[src/rtl/hex_operand_entry_if.sv]
// Key-entry side and operand-memory write side of hex_operand_entry.
// master = the entry block (drives the memory write); slave = its environment.
interface hex_operand_entry_if;
    logic       key_valid;
    logic [3:0] key_code;
    logic [7:0] input8;
    logic       selector;
    logic       activate;
    logic       pending;
    logic       timeout;

    modport master (
        input  key_valid, key_code,
        output input8, selector, activate, pending, timeout
    );

    modport slave (
        output key_valid, key_code,
        input  input8, selector, activate, pending, timeout
    );
endinterface

[src/rtl/hex_operand_entry.sv]
// Debounced two-nibble hex entry producing operand-memory writes; ENTRY_TIMEOUT_EN adds partial-entry abandon.
// Latency: pending/input8 one cycle after accept, activate one cycle after input8, selector toggles after activate.
// Backpressure: none; accepts are spaced by debounce press+release, the memory write is a fire-and-forget strobe.
module hex_operand_entry #(
    parameter int DEBOUNCE_CYCLES = 16
`ifdef ENTRY_TIMEOUT_EN
    ,
    parameter int TIMEOUT_CYCLES = 1000000
`endif
) (
    input  logic                 clk,
    input  logic                 reset,
    hex_operand_entry_if.master  bus
);

    typedef enum logic [1:0] {WAIT_HI, WAIT_LO, COMMIT} entryState_t;

    localparam logic [7:0] DEB_LAST = 8'(DEBOUNCE_CYCLES - 1);

    entryState_t state;
    logic        debLevel;
    logic [7:0]  debCount;
    logic        accept;
    logic [3:0]  hiReg;
    logic [7:0]  input8Q;
    logic        selectorQ;
    logic        activateQ;
    logic        pendingQ;
    logic        timeoutQ;

    // Accept fires in the cycle the rising edge of the debounced level is decided,
    // so key_code is captured alongside it.
    assign accept = bus.key_valid && !debLevel && (debCount == DEB_LAST);

    always_ff @(posedge clk) begin
        if (!reset) begin
            debLevel <= 1'b0;
            debCount <= 8'd0;
        end else if (bus.key_valid == debLevel) begin
            debCount <= 8'd0;
        end else if (debCount == DEB_LAST) begin
            debLevel <= ~debLevel;
            debCount <= 8'd0;
        end else begin
            debCount <= debCount + 8'd1;
        end
    end

`ifdef ENTRY_TIMEOUT_EN
    localparam int IDLE_W = $clog2(TIMEOUT_CYCLES + 1);
    localparam logic [IDLE_W-1:0] IDLE_LAST = IDLE_W'(TIMEOUT_CYCLES - 1);

    logic [IDLE_W-1:0] idleCount;
    logic              idleExpired;

    assign idleExpired = (idleCount == IDLE_LAST);

    always_ff @(posedge clk) begin
        if (!reset) begin
            idleCount <= '0;
        end else if (state != WAIT_LO || accept || idleExpired) begin
            idleCount <= '0;
        end else begin
            idleCount <= idleCount + 1'b1;
        end
    end
`else
    assign timeoutQ = 1'b0;
`endif

    always_ff @(posedge clk) begin
        if (!reset) begin
            state     <= WAIT_HI;
            hiReg     <= 4'h0;
            input8Q   <= 8'h00;
            selectorQ <= 1'b0;
            activateQ <= 1'b0;
            pendingQ  <= 1'b0;
`ifdef ENTRY_TIMEOUT_EN
            timeoutQ  <= 1'b0;
`endif
        end else begin
            activateQ <= 1'b0;
`ifdef ENTRY_TIMEOUT_EN
            timeoutQ  <= 1'b0;
`endif
            // Slot flips only once the write strobe has completed.
            if (activateQ) begin
                selectorQ <= ~selectorQ;
            end
            case (state)
                WAIT_HI: begin
                    if (accept) begin
                        hiReg    <= bus.key_code;
                        pendingQ <= 1'b1;
                        state    <= WAIT_LO;
                    end
                end
                WAIT_LO: begin
                    if (accept) begin
                        input8Q  <= {hiReg, bus.key_code};
                        pendingQ <= 1'b0;
                        state    <= COMMIT;
                    end
`ifdef ENTRY_TIMEOUT_EN
                    else if (idleExpired) begin
                        pendingQ <= 1'b0;
                        timeoutQ <= 1'b1;
                        state    <= WAIT_HI;
                    end
`endif
                end
                COMMIT: begin
                    activateQ <= 1'b1;
                    state     <= WAIT_HI;
                end
                default: state <= WAIT_HI;
            endcase
        end
    end

    assign bus.input8   = input8Q;
    assign bus.selector = selectorQ;
    assign bus.activate = activateQ;
    assign bus.pending  = pendingQ;
    assign bus.timeout  = timeoutQ;

endmodule
[src/flat_wrapper.sv]
// flat-port wrapper written by rule: the top's interface ports become plain ports
module hex_operand_entry_flat 
#(
    parameter int DEBOUNCE_CYCLES = 16

)
  (clk, reset, bus_key_valid, bus_key_code, bus_input8, bus_selector, bus_activate, bus_pending, bus_timeout);
  hex_operand_entry_if bus_i ();
  input  logic clk;
  input  logic reset;
  input wire logic [$bits(bus_i.key_valid)-1:0] bus_key_valid;
  input wire logic [$bits(bus_i.key_code)-1:0] bus_key_code;
  output wire logic [$bits(bus_i.input8)-1:0] bus_input8;
  output wire logic [$bits(bus_i.selector)-1:0] bus_selector;
  output wire logic [$bits(bus_i.activate)-1:0] bus_activate;
  output wire logic [$bits(bus_i.pending)-1:0] bus_pending;
  output wire logic [$bits(bus_i.timeout)-1:0] bus_timeout;
  assign bus_i.key_valid = bus_key_valid;
  assign bus_i.key_code = bus_key_code;
  assign bus_input8 = bus_i.input8;
  assign bus_selector = bus_i.selector;
  assign bus_activate = bus_i.activate;
  assign bus_pending = bus_i.pending;
  assign bus_timeout = bus_i.timeout;
  hex_operand_entry #(.DEBOUNCE_CYCLES(DEBOUNCE_CYCLES)) u_core (.clk(clk), .reset(reset), .bus(bus_i));
endmodule
[config.mk]
export PLATFORM = ihp-sg13g2
export DESIGN_NAME = hex_operand_entry_flat
export DESIGN_NICKNAME = d
export VERILOG_FILES = /design/src/rtl/hex_operand_entry_if.sv /design/src/rtl/hex_operand_entry.sv /design/src/flat_wrapper.sv
export SDC_FILE = /design/constraint.sdc
export NUM_CORES = 1
export LEC_CHECK = 0
export BUFFER_PORTS_ARGS = -buffer_cell sg13g2_buf_2
export CORE_MARGIN = 20
export CORE_UTILIZATION = 50
export DETAILED_ROUTE_END_ITERATION = 8
export PLACE_DENSITY = 0.78
export SETUP_SLACK_MARGIN = 0.05
export SKIP_CTS_REPAIR_TIMING = 1
export SYNTH_ARGS = -nofsm -noshare
export SYNTH_HDL_FRONTEND = slang
export SYNTH_SLANG_ARGS = --single-unit
[constraint.sdc]
create_clock -name clk -period 1 [get_ports clk]
set_input_delay 0.1 -clock clk [delete_from_list [all_inputs] [get_ports clk]]
set_output_delay 0.1 -clock clk [all_outputs]
set_load 0.1 [all_outputs]
[Word level (Yosys, flattened, before mapping)]
Cells that the tools add are included.
Operators by class
  bitwise logic cells: 4
  eq/ne operators: 6
  $add $sub $neg: 1
  reduce and logical (&&, ||, !) cells: 11
  muxes and demuxes: 7
Operators with widths (number)
  8-bit by 1-bit adder with 8-bit output (second input constant): 1
  8-bit by 4-bit == test with 1-bit output (second input constant): 1
  2-bit AND reduction: 4
  2-bit 2-to-1 mux: 2
  2-bit by 1-bit inequality test with 1-bit output (second input constant): 2
  1-bit inverter: 4
  2-bit one-hot mux with 2 select lines: 1
  1-bit 2-to-1 mux: 3
  3-bit AND reduction: 1
  3-bit OR reduction: 1
  2-bit by 1-bit == test with 1-bit output (second input constant): 1
  2-bit == test (second input constant): 1
  1-bit logical AND: 2
  2-bit logical NOT: 1
  1-bit one-hot mux with 2 select lines: 1
  2-bit nonzero test: 1
  1-bit == test: 1
  1-bit logical NOT: 1
Word-level totals
  input bits: 7
  register bits after elaboration: 26
  logic and storage cells: 37

[Longest topological paths before layout]
Gate-level depths: netlist of the first run.
  depth after elaboration: 5
  depth in mapped cells: 5
  depth with buffers taken out: 3

[Worst setup path before layout of the first run]
Ideal clock, no wire load.
  path kind: reg-to-reg
  from: reg u_core.debCount[0]
  to: reg u_core.hiReg[0]
  setup slack: 2 ps
  cell stages (with the launch flop): 5
  clock period less this slack: 998 ps
  arrival time: 880 ps
  path buffers: 1
  cell sequence: dfrbpq_1 > and4_1 > buf_8 > nand4_1 > mux2_1
On the way
  longest elaborated chain between the ends: 3
Ends and longest elaborated chain
  start, declared: RTL line hex_operand_entry.sv:22  | logic [7:0] debCount;
  start signal, assigned: RTL line hex_operand_entry.sv:45  | debCount <= debCount + 8'd1;
  8-bit by 4-bit == test with 1-bit output: RTL line hex_operand_entry.sv:33  | assign accept = bus.key_valid && !debLevel && (debCount == DEB_LAST);
  1-bit logical AND: RTL line hex_operand_entry.sv:33
  2-bit AND reduction (no line)
  end signal, assigned: RTL line hex_operand_entry.sv:94  | hiReg <= bus.key_code;
  end, declared: RTL line hex_operand_entry.sv:24  | logic [3:0] hiReg;
No other way between the ends.
A chain may end at the register's enable or synchronous reset.

[Worst setup path in the final report of the first run]
  from: reg u_core.debCount[7]
  to: reg u_core.input8Q[0] (netlist: u_core.bus.input8[0])
On the way
  longest elaborated chain between the ends: 3
Ends and longest elaborated chain
  8-bit by 4-bit == test with 1-bit output: RTL line hex_operand_entry.sv:33
  1-bit logical AND: RTL line hex_operand_entry.sv:33
  2-bit AND reduction (no line)
  end signal, assigned: RTL line hex_operand_entry.sv:101  | input8Q <= {hiReg, bus.key_code};
  end, declared: RTL line hex_operand_entry.sv:25  | logic [7:0] input8Q;
No other way between the ends.

==> impl_metrics.csv, run 1 <==
group,metric,value,unit
worst_setup_path,critical_path.startpoint,"u_core.debCount[7]",
synth,synth_top_cell_area_share,55.8,%
clock_network,clk_latency,0.20,ns
timing,fanout_violations,0,
worst_setup_path,cp_startpoint_kind,"flop",
timing,layout_min_cycle_time,0.970,ns
clock_network,cts-htree-levels,2,
worst_setup_path,r2r_slack,0.03,ns
detailed_routing,detail_route.wirelength,3670,um
detailed_routing,detail-route-antenna-nets,0,
worst_setup_path,crit_arrival,1.05,ns
synth,number_of_flip_flops_and_latches_in_the_synthesized_netlist,26,
synth,synth_comb_area_leader,"simple AND/OR/NAND/NOR gates",
worst_setup_path,timing.setup.critical_path_class,"reg2reg",
detailed_routing,avgRoutedWirePerCell,20.0,um
die,die_area,0.0116,mm^2
worst_setup_path,rr_endpoint,"u_core.bus.input8[0]",
global_route,via_count_of_the_first_global_routing_pass,944,
run_status,outcome,"finished, final reports clean",
pwr,powerDensity,629,mW/mm^2
die,initial_core_utilization,52.8,%
synth,most_area_consuming_cells_after_synthesis,"sg13g2_dfrbpq_1, sg13g2_mux2_1, sg13g2_and2_1",
cells_and_area,finalNetCount,190,
placed_design,placed_cells_incl_taps,165,
synth,synth.top_cells.by_count,"sg13g2_dfrbpq_1, sg13g2_and2_1, sg13g2_mux2_1",
worst_setup_path,cp-endpoint,"u_core.bus.input8[0]",
global_route,antenna_violations_before_repair,0,
pwr,p_leak,105,nW
synth,register_area_share_after_synthesis,55.8,%
synth,synth_simple_gate_area_share,21.9,%
global_route,grt_first_pass_wirelength,5590,um
die,well_tap_count,0,
detailed_routing,drt_iter0_drc,35,
detailed_routing,metal3WireLength,1440,um
worst_setup_path,ff2ff_path_depth,4,
worst_setup_path,max_fanout_on_critical_path,8,
timing,tightest_slew_margin_relative_to_the_limit,91.0,%
hold_path,holdCritPathClass,"in2reg",
synth,yosysTopAreaCell,"sg13g2_dfrbpq_1",
die,core,0.00432,mm^2
pwr,design_power_total,1.77,mW
clock_network,clock_tree_sinks,26,
placed_design,placement.io_buffers,17,
die,floorplan.die.height,108,um
cells_and_area,final_non_filler_cells,183,
cells_and_area,n_antenna_cell,0,
worst_setup_path,crit_path_end_kind,"flop",
cells_and_area,layout-area-overhead-vs-synth,23.3,%
timing,timing_worst_slew_pin_value,0.227,ns
clock_network,clk_root_buffer_cell,"sg13g2_buf_2",
timing,maxSlewViolCount,0,
worst_setup_path,crit_required,1.08,ns
synth,synth_cells,118,
timing,finalHoldViolCount,0,
synth,netlist_area_pre_place,0.00228,mm^2
timing,skew,0.00967,ns
synth,post_synth_mux_area_share,11.1,%
synth,fraction_of_the_mapped_netlist_area_in_compound_gates,3.42,%
detailed_routing,viasPerCell,5.14,
clock_network,clock_tree.buffer_depth,2,
timing,fmaxAchievable,1030,MHz
worst_setup_path,regToRegStartpoint,"u_core.debCount[7]",
global_route,gr-usage-all-layers,4.60,%
synth,yosysWarnings,1,
cells_and_area,finalCoreUtilization,65.1,%
die,pin_count,19,
detailed_routing,first_pass_iters,4,
detailed_routing,detail_route.wirelength.metal2,2180,um
detailed_routing,drc_errors,0,
synth,synth.most_common_cell,"sg13g2_dfrbpq_1",
detailed_routing,metal4WireLength,57,um
timing,finalHoldWorstSlack,0.0983,ns
synth,synthesis.area_per_instance,19.3,um^2
timing,grt_setup_unrepaired,"true",
timing,layout_worst_path_cycle_share,97.0,%
placed_design,dp_hpwl,2710,um
clock_network,cts_tree,"done",
detailed_routing,dr_total_vias,940,
global_route,largest_net_degree_at_the_start_of_global_routing,9,
die,die_w,108,um
timing,setup_viol,0,
synth,synth_xor_xnor_area_share,3.18,%
synth,ys.flop_type,"sg13g2_dfrbpq_1",
flow_run,drv.max_cap_violation_count,0,
pwr,ir_worst_vdd,3.12,mV
clock_network,worst_setup_hold_path_clk_slew,0.08,ns
global_route,gr-total-overflow,0,
die,row_count,17,
synth,yosys.cell_types.count,27,
clock_network,cts-buffers-inserted,5,
placed_design,gp_congestion,0.468,
cells_and_area,layout-drive-gt1-share,19.1,%
layout make-up:
type / count / area, um^2
Fill cell: 220 / 1510
Sequential cell: 26 / 1280
Multi-Input combinational cell: 79 / 916
Timing Repair Buffer: 39 / 332
Tie cell: 27 / 196
Clock buffer: 5 / 45.4
Inverter: 5 / 27.2
Clock inverter: 2 / 10.9
worst max-delay path, cell delays in order, from the launching register on:
cell,delay [ns]
sg13g2_dfrbpq_2,0.21
sg13g2_nor4_2,0.19
sg13g2_nand4_1,0.16
sg13g2_buf_4,0.15
sg13g2_mux2_1,0.14
metrics by stage:
stage / setup WS, ns / setup TNS, ns / area (um^2)
floorplan: 0.0348 / 0 / 2470
detailed placement: 0.0146 / 0 / 2640
global route: -0.0244 / -0.163 / 2810
CTS: -0.0278 / -0.181 / 2700
global placement: 0.0479 / 0 / 2640
finish: 0.0299 / 0 / 2810
registers in the layout, summed over array words and instances (netlist names):
name and flops:
u_core.bus.input8 8, u_core.debCount 8, u_core.hiReg 4, u_core.state 2, u_core.bus.activate 1, u_core.bus.pending 1, u_core.bus.selector 1, u_core.debLevel 1
how the worst min path moves through the flow:
| stage | startpoint | depth (start not counted) | endpoint | slack [ns] |
|---|---|---|---|---|
| 2_1_floorplan | bus_key_valid | 2 | u_core.debLevel | 0.21 |
| 3_3_place_gp | u_core.debCount[0] | 1 | u_core.debCount[0] | 0.28 |
| 3_5_place_dp | u_core.debCount[0] | 1 | u_core.debCount[0] | 0.28 |
| 4_1_cts | bus_key_valid | 3 | u_core.debLevel | 0.09 |
| 5_1_grt | bus_key_valid | 3 | u_core.debLevel | 0.09 |
| 6_report | bus_key_valid | 3 | u_core.debLevel | 0.1 |
layout by cell type, fill, tap and decap left out:
master	synthesis	routed
sg13g2_xnor2_1	3	3
sg13g2_or4_1	2	2
sg13g2_buf_2	1	24
sg13g2_a21oi_1	4	3
sg13g2_nand3b_1	1	1
sg13g2_inv_1	5	7
sg13g2_buf_1	4	18
sg13g2_a221oi_1	1	1
sg13g2_nand2_1	2	2
sg13g2_and4_1	1	1
sg13g2_dfrbpq_1	26	20
sg13g2_nor2_1	8	8
sg13g2_mux2_1	14	14
sg13g2_xor2_1	2	2
sg13g2_tiehi	1	26
sg13g2_tielo	1	1
sg13g2_or3_1	1	1
sg13g2_and2_1	19	19
sg13g2_dfrbpq_2	0	6
sg13g2_nor3_1	3	2
sg13g2_o21ai_1	3	3
sg13g2_nor2b_1	3	3
sg13g2_nor4_2	1	1
sg13g2_buf_4	0	2
sg13g2_nand3_1	5	5
sg13g2_a21oi_2	0	1
sg13g2_nand4_1	3	3
sg13g2_and3_1	1	1
sg13g2_nand2b_1	2	2
sg13g2_nor3_2	0	1
power breakdown:
part,internal (mW),total [mW],switching (mW)
Sequential,1.40,1.40,0.00138
Clock,0.107,0.307,0.200
Combinational,0.0191,0.0626,0.0434
Total,1.52,1.77,0.245
layer usage:
metal | share of wire (%) | vias to the layer above | global-route usage, %
Metal1 | - | 518 | -
Metal2 | 59 | 410 | 12.3
Metal3 | 39 | 12 | 6.80
Metal4 | 1.6 | 0 | 0
Metal5 | 0 | - | 0
logic make-up (layout without fill, tap and decap cells):
kind of cell           count (synthesis)  in the layout
AO/OA/AOI/OAI                          8              8
XOR/XNOR                               5              5
buffers and inverters                 11             51
flip-flops                            26             26
multiplexers                          14             14
other                                  2             27
AND/OR/NAND/NOR                       52             52
Power figures use the tool's default switching activity.
==> run 2: changes to the inputs <==
Settings changed: CAP_MARGIN from default to 0, CORE_ASPECT_RATIO from default to 0.9.
==> run 2 against run 1 <==
  * First-iteration DRC count down 17%
  * Hold slack better by 0.016 ns
  * Final cell count down 1.6%
  * Combinational power down 5.4%
  * Total power up 6.7%
  * Wire length down 2.4%
  * Non-clock buffer count down 4
  * Sequential cell count unchanged
  * Global-route usage down 0.15 points
  * Utilization up 0.48 points
  * Critical path depth unchanged
  * Clock power up 36%
  * Critical endpoint is now u_core.bus.input8[7]
  * Largest cell class unchanged
==> impl_metrics.csv, run 2 (synthesized netlist as in run 1, its figures left out) <==
group,metric,value,unit
detailed_routing,first_pass_iters,4,
timing,layout_worst_path_cycle_share,99.6,%
timing,tightest_slew_margin_relative_to_the_limit,91.2,%
detailed_routing,detail_route.wirelength.metal2,2130,um
cells_and_area,layout.cells.most_common,"sg13g2_tiehi",
global_route,largest_net_degree_at_the_start_of_global_routing,9,
hold_path,hold-path-cell-count,3,
timing,timing_worst_slew_pin_value,0.221,ns
detailed_routing,detail_route.wirelength,3580,um
detailed_routing,drt_iter0_drc,29,
pwr,power.internal,1.63,mW
pwr,switchingPower,259,uW
placed_design,dp_hpwl,2750,um
timing,maxSlewViolCount,0,
cells_and_area,layout-area-overhead-vs-synth,22.8,%
global_route,via_count_of_the_first_global_routing_pass,964,
die,pin_count,19,
pwr,p_seq_share,74.8,%
clock_network,clk_root_buffer_cell,"sg13g2_buf_4",
pwr,design_power_total,1.89,mW
cells_and_area,layout_common_cells,"sg13g2_tiehi, sg13g2_and2_1, sg13g2_buf_2, sg13g2_dfrbpq_1, sg13g2_buf_1",
timing,finalHoldWorstSlack,0.114,ns
timing,layout_min_cycle_time,0.996,ns
cells_and_area,combined_flip_flop_and_latch_cell_area,0.00129,mm^2
cells_and_area,layout-drive-gt1-share,18.3,%
die,initial_core_utilization,53.4,%
worst_setup_path,crit_path_end_kind,"flop",
cells_and_area,fill_cells,219,
hold_path,holdCritPathClass,"in2reg",
global_route,globalRoutemetal3Util,6.65,%
die,core,0.00427,mm^2
worst_setup_path,crit_required,1.08,ns
timing,setup_slack,0.00396,ns
timing,fanout_violations,0,
timing,skew,0.00627,ns
worst_setup_path,max_fanout_on_critical_path,8,
global_route,antenna_violations_before_repair,0,
pwr,sw_frac_of_total,13.7,%
detailed_routing,metal3WireLength,1430,um
cells_and_area,finalCoreUtilization,65.6,%
pwr,ir_worst_vdd,3.23,mV
clock_network,clock_tree_sinks,26,
placed_design,gp_congestion,0.454,
placed_design,placement.io_buffers,17,
clock_network,cts_tree,"done",
timing,fin_tns_setup,0,ns
timing,finalHoldViolCount,0,
flow_run,drv.max_cap_violation_count,0,
pwr,powerDensity,674,mW/mm^2
detailed_routing,detail-route-antenna-nets,0,
pwr,p_leak,103,nW
worst_setup_path,timing.setup.critical_path_class,"reg2reg",
placed_design,placed_cells_incl_taps,164,
pwr,power_frac_clock,22.1,%
pwr,power_frac_comb,3.1,%
clock_network,cts-htree-levels,2,
clock_network,clk_latency,0.19,ns
cells_and_area,multiInputGateArea,904,um^2
clock_network,cts-buffers-inserted,5,
global_route,gr-usage-all-layers,4.45,%
detailed_routing,dr_total_vias,913,
global_route,grt_util_metal2,11.9,%
global_route,use_metal4,0,%
global_route,grt_first_pass_wirelength,5610,um
clock_network,clock_tree.buffer_depth,2,
worst_setup_path,ff2ff_path_depth,4,
placed_design,placedInstanceArea,0.00264,mm^2
placed_design,dp_worst_setup_slack,0.0325,ns
cells_and_area,final_area,0.00280,mm^2
detailed_routing,drc_errors,0,
die,floorplan.die.height,104,um
worst_setup_path,crit_arrival,1.07,ns
die,row_count,16,
worst_setup_path,cp_startpoint_kind,"flop",
die,die_area,0.0116,mm^2
cells_and_area,final_non_filler_cells,180,
timing,grt_setup_unrepaired,"true",
clock_network,worst_setup_hold_path_clk_slew,0.05,ns
detailed_routing,viasPerCell,5.07,
run_status,outcome,"finished, final reports clean",
cells_and_area,finalNetCount,186,
timing,fmaxAchievable,1000,MHz
cells_and_area,n_antenna_cell,0,
timing,setup_viol,0,
die,well_tap_count,0,
detailed_routing,metal4WireLength,21,um
global_route,grt_busiest_layer,"Metal2",
detailed_routing,avgRoutedWirePerCell,19.9,um
die,die_w,111,um
global_route,gr-total-overflow,0,
[run 2: cell types whose count changed in the layout (fill, tap and decap cells not counted), sizes merged]
cell	change
buf	-3
[run 2: final timing paths]
path	start	end	slack, ns
worst min-delay path	bus_key_valid	u_core.debLevel	0.11
worst min register to register	u_core.bus.pending	u_core.bus.pending	0.32
worst max register to register	u_core.debCount[4]	u_core.bus.input8[7]	0.004
worst max-delay path	u_core.debCount[4]	u_core.bus.input8[7]	0.004
[run 2: metal layers]
| layer | vias to the layer above | share of wire [%] |
|---|---|---|
| Metal5 | - | 0 |
| Metal4 | 0 | 0.59 |
| Metal3 | 6 | 40 |
| Metal2 | 394 | 60 |
| Metal1 | 513 | - |
[run 2: power groups by stage]
stage | Sequential [mW] | Clock, mW | Combinational [mW]
6_report | 1.41 | 0.417 | 0.0592
5_1_grt | 1.41 | 0.468 | 0.0659
4_1_cts | 1.41 | 0.435 | 0.0540
3_5_place_dp | 1.43 | 0 | 0.0538
3_3_place_gp | 1.43 | 0 | 0.0517
2_1_floorplan | 1.43 | 0 | 0.0388
[run 2: area by class of cell]
type | instances | area share [%]
sequential | 26 | 45.9
timing repair buffer | 35 | 10.6
multi-input combinational | 79 | 32.3
clock buffer | 6 | 2.85
inverter | 5 | 0.972
tie | 27 | 7.00
clock inverter | 2 | 0.389
[run 2: worst max-delay path, stage by stage, from the launching register on]
cell and delay [ns]:
sg13g2_dfrbpq_2 0.20, sg13g2_nor4_2 0.18, sg13g2_nand4_1 0.19, sg13g2_buf_4 0.16
sg13g2_mux2_1 0.15
==> run 3: changes to the inputs <==
Settings changed: CORE_ASPECT_RATIO 0.9 to default, CORE_MARGIN 20 to 24, CORE_UTILIZATION 50 to 56, PLACE_DENSITY 0.78 to 0.82.
Clock period 1 ns to 1.1 ns, I/O delays scaled along.
==> run 3 against run 2 <==
  * Via count decreased by 3.5%
  * Highest routed layer is now Metal5
  * Die area increased by 8.0%
  * Critical path depth fell by 1
  * Largest cell class unchanged
  * Largest power group unchanged
  * Sequential cell count unchanged
  * Clock skew increased by 0.0034 ns
  * Final cell count fell by 5.6%
==> impl_metrics.csv, run 3 (synthesized netlist as in run 1, its figures left out) <==
group,metric,value,unit
worst_setup_path,critical_path.startpoint,"u_core.debCount[5]",
die,initial_core_utilization,59.5,%
placed_design,placement.io_buffers,17,
detailed_routing,dr_total_vias,881,
clock_network,cts_tree,"done",
placed_design,placed_cells_incl_taps,160,
detailed_routing,viasPerCell,5.18,
pwr,powerDensity,597,mW/mm^2
clock_network,cts-buffers-inserted,5,
hold_path,holdCritPathClass,"in2reg",
worst_setup_path,regToRegStartpoint,"u_core.debCount[5]",
timing,setup_viol,0,
die,pin_count,19,
worst_setup_path,worstPathCellList,"or4_1 -> or4_1 -> a221oi_1",
pwr,ir_worst_vdd,4.59,mV
pwr,switchingPower,228,uW
global_route,antenna_violations_before_repair,0,
global_route,via_count_of_the_first_global_routing_pass,879,
cells_and_area,finalCoreUtilization,70.4,%
clock_network,clock_tree_sinks,26,
clock_network,clk_latency,0.21,ns
worst_setup_path,critPathMaxStageDelay,0.28,ns
timing,maxSlewViolCount,0,
detailed_routing,detail-route-antenna-nets,0,
timing,skew,0.00967,ns
cells_and_area,final_non_filler_cells,170,
timing,tightest_slew_margin_relative_to_the_limit,91.2,%
cells_and_area,layout-area-overhead-vs-synth,18.2,%
timing,finalHoldViolCount,0,
clock_network,worst_setup_hold_path_clk_slew,0.08,ns
cells_and_area,layout_common_cells,"sg13g2_tiehi, sg13g2_buf_2, sg13g2_dfrbpq_1",
cells_and_area,n_antenna_cell,0,
pwr,design_power_total,1.61,mW
timing,fin_tns_setup,0,ns
worst_setup_path,timing.setup.critical_path_class,"reg2reg",
detailed_routing,detail_route.wirelength,3380,um
detailed_routing,first_pass_iters,4,
worst_setup_path,crit_required,1.17,ns
detailed_routing,drc_errors,0,
worst_setup_path,cp_num_buf_inv,0,
global_route,gr-total-overflow,0,
cells_and_area,fill_cells,180,
die,well_tap_count,0,
cells_and_area,layout-drive-gt1-share,18.2,%
worst_setup_path,cp_max_delay_cell,"sg13g2_or4_1",
worst_setup_path,crit_arrival,1.07,ns
cells_and_area,layout.cells.most_common,"sg13g2_tiehi",
cells_and_area,finalNetCount,177,
flow_run,drv.max_cap_violation_count,0,
timing,fanout_violations,0,
clock_network,clock_tree.buffer_depth,2,
worst_setup_path,kind_of_cell_with_the_highest_combined_delay_on_the_critical_path,"simple AND/OR/NAND/NOR gates",
run_status,outcome,"finished, final reports clean",
die,die_w,112,um
timing,layout_min_cycle_time,1.00,ns
die,row_count,16,
global_route,gr-usage-all-layers,4.13,%
timing,layout_worst_path_cycle_share,90.9,%
placed_design,dp_hpwl,2650,um
die,floorplan.die.height,112,um
clock_network,cts-htree-levels,2,
worst_setup_path,crit_path_frequent_cell,"sg13g2_or4_1",
global_route,grt_first_pass_wirelength,5490,um
pwr,power_frac_clock,17.9,%
placed_design,dp_worst_setup_slack,0.0545,ns
worst_setup_path,cp_startpoint_kind,"flop",
detailed_routing,avgRoutedWirePerCell,19.9,um
pwr,sw_frac_of_total,14.2,%
die,die_area,0.0125,mm^2
pwr,p_leak,84.8,nW
timing,setup_slack,0.0998,ns
hold_path,hp-start,"bus_key_valid",
placed_design,gp_congestion,0.488,
pwr,power.internal,1.38,mW
die,core,0.00383,mm^2
timing,timing_worst_slew_pin_value,0.220,ns
global_route,largest_net_degree_at_the_start_of_global_routing,9,
pwr,p_seq_share,79.1,%
timing,grt_setup_unrepaired,"false",
worst_setup_path,crit_path_end_kind,"flop",
worst_setup_path,max_fanout_on_critical_path,6,
clock_network,clk_root_buffer_cell,"sg13g2_buf_2",
pwr,power_frac_comb,3.1,%
timing,fmaxAchievable,1000,MHz
detailed_routing,drt_iter0_drc,41,
## run 3: cell count changes in the layout (fill, tap and decap cells not counted)
cell / change
sg13g2_dfrbpq_2: -1
sg13g2_buf_2: +4
sg13g2_buf_1: -9
sg13g2_buf_4: -5
sg13g2_dfrbpq_1: +1
## run 3: per-layer routing
layer / track usage (%) / up-vias / wire length, um / part of all wire (%)
Metal1: - / 497 / - / -
Metal2: 11.4 / 361 / 2010 / 59
Metal3: 5.79 / 21 / 1300 / 39
Metal4: 0 / 2 / 59 / 1.7
Metal5: 0 / - / 6 / 0.18
## run 3: cell type report
cell class                 instances  area (um^2)  share of cell area (%)
clock buffer                       5         45.4                    1.68
tie                               27          196                    7.27
clock inverter                     2         10.9                   0.404
inverter                           5         27.2                    1.01
sequential                        26         1280                    47.6
multi-input combinational         79          904                    33.5
timing repair buffer              26          229                    8.48
## run 3: worst paths after layout
| kind | slack, ns | endpoint | depth (start not counted) |
|---|---|---|---|
| worst max-delay path | 0.1 | u_core.bus.pending | 3 |
| worst min-delay path | 0.09 | u_core.debLevel | 3 |
| worst max register to register | 0.1 | u_core.bus.pending | 3 |
| worst min register to register | 0.30 | u_core.debCount[0] | 1 |
## run 3: power groups by stage
stage	Sequential [mW]	Clock [mW]	Combinational (mW)
after floorplan	1.30	0	0.0352
after global placement	1.30	0	0.0469
after detailed placement	1.30	0	0.0476
after CTS	1.27	0.300	0.0477
after global routing	1.27	0.345	0.0561
final	1.27	0.288	0.0495
## run 3: through the flow
stage	hold WS, ns	area (um^2)
after floorplan	0.218	2460
after global placement	0.300	2600
after detailed placement	0.307	2600
after CTS	0.0858	2660
after global routing	0.0822	2700
final	0.0893	2700
## run 3: worst register-to-register path: cells and delay by family, from the launching register on
| kind | cells | stage delay (ns) |
|---|---|---|
| AOI/OAI and AO/OA | 1 | 0.15 |
| DFF | 1 | 0.24 |
| and+or+nand+nor | 2 | 0.47 |
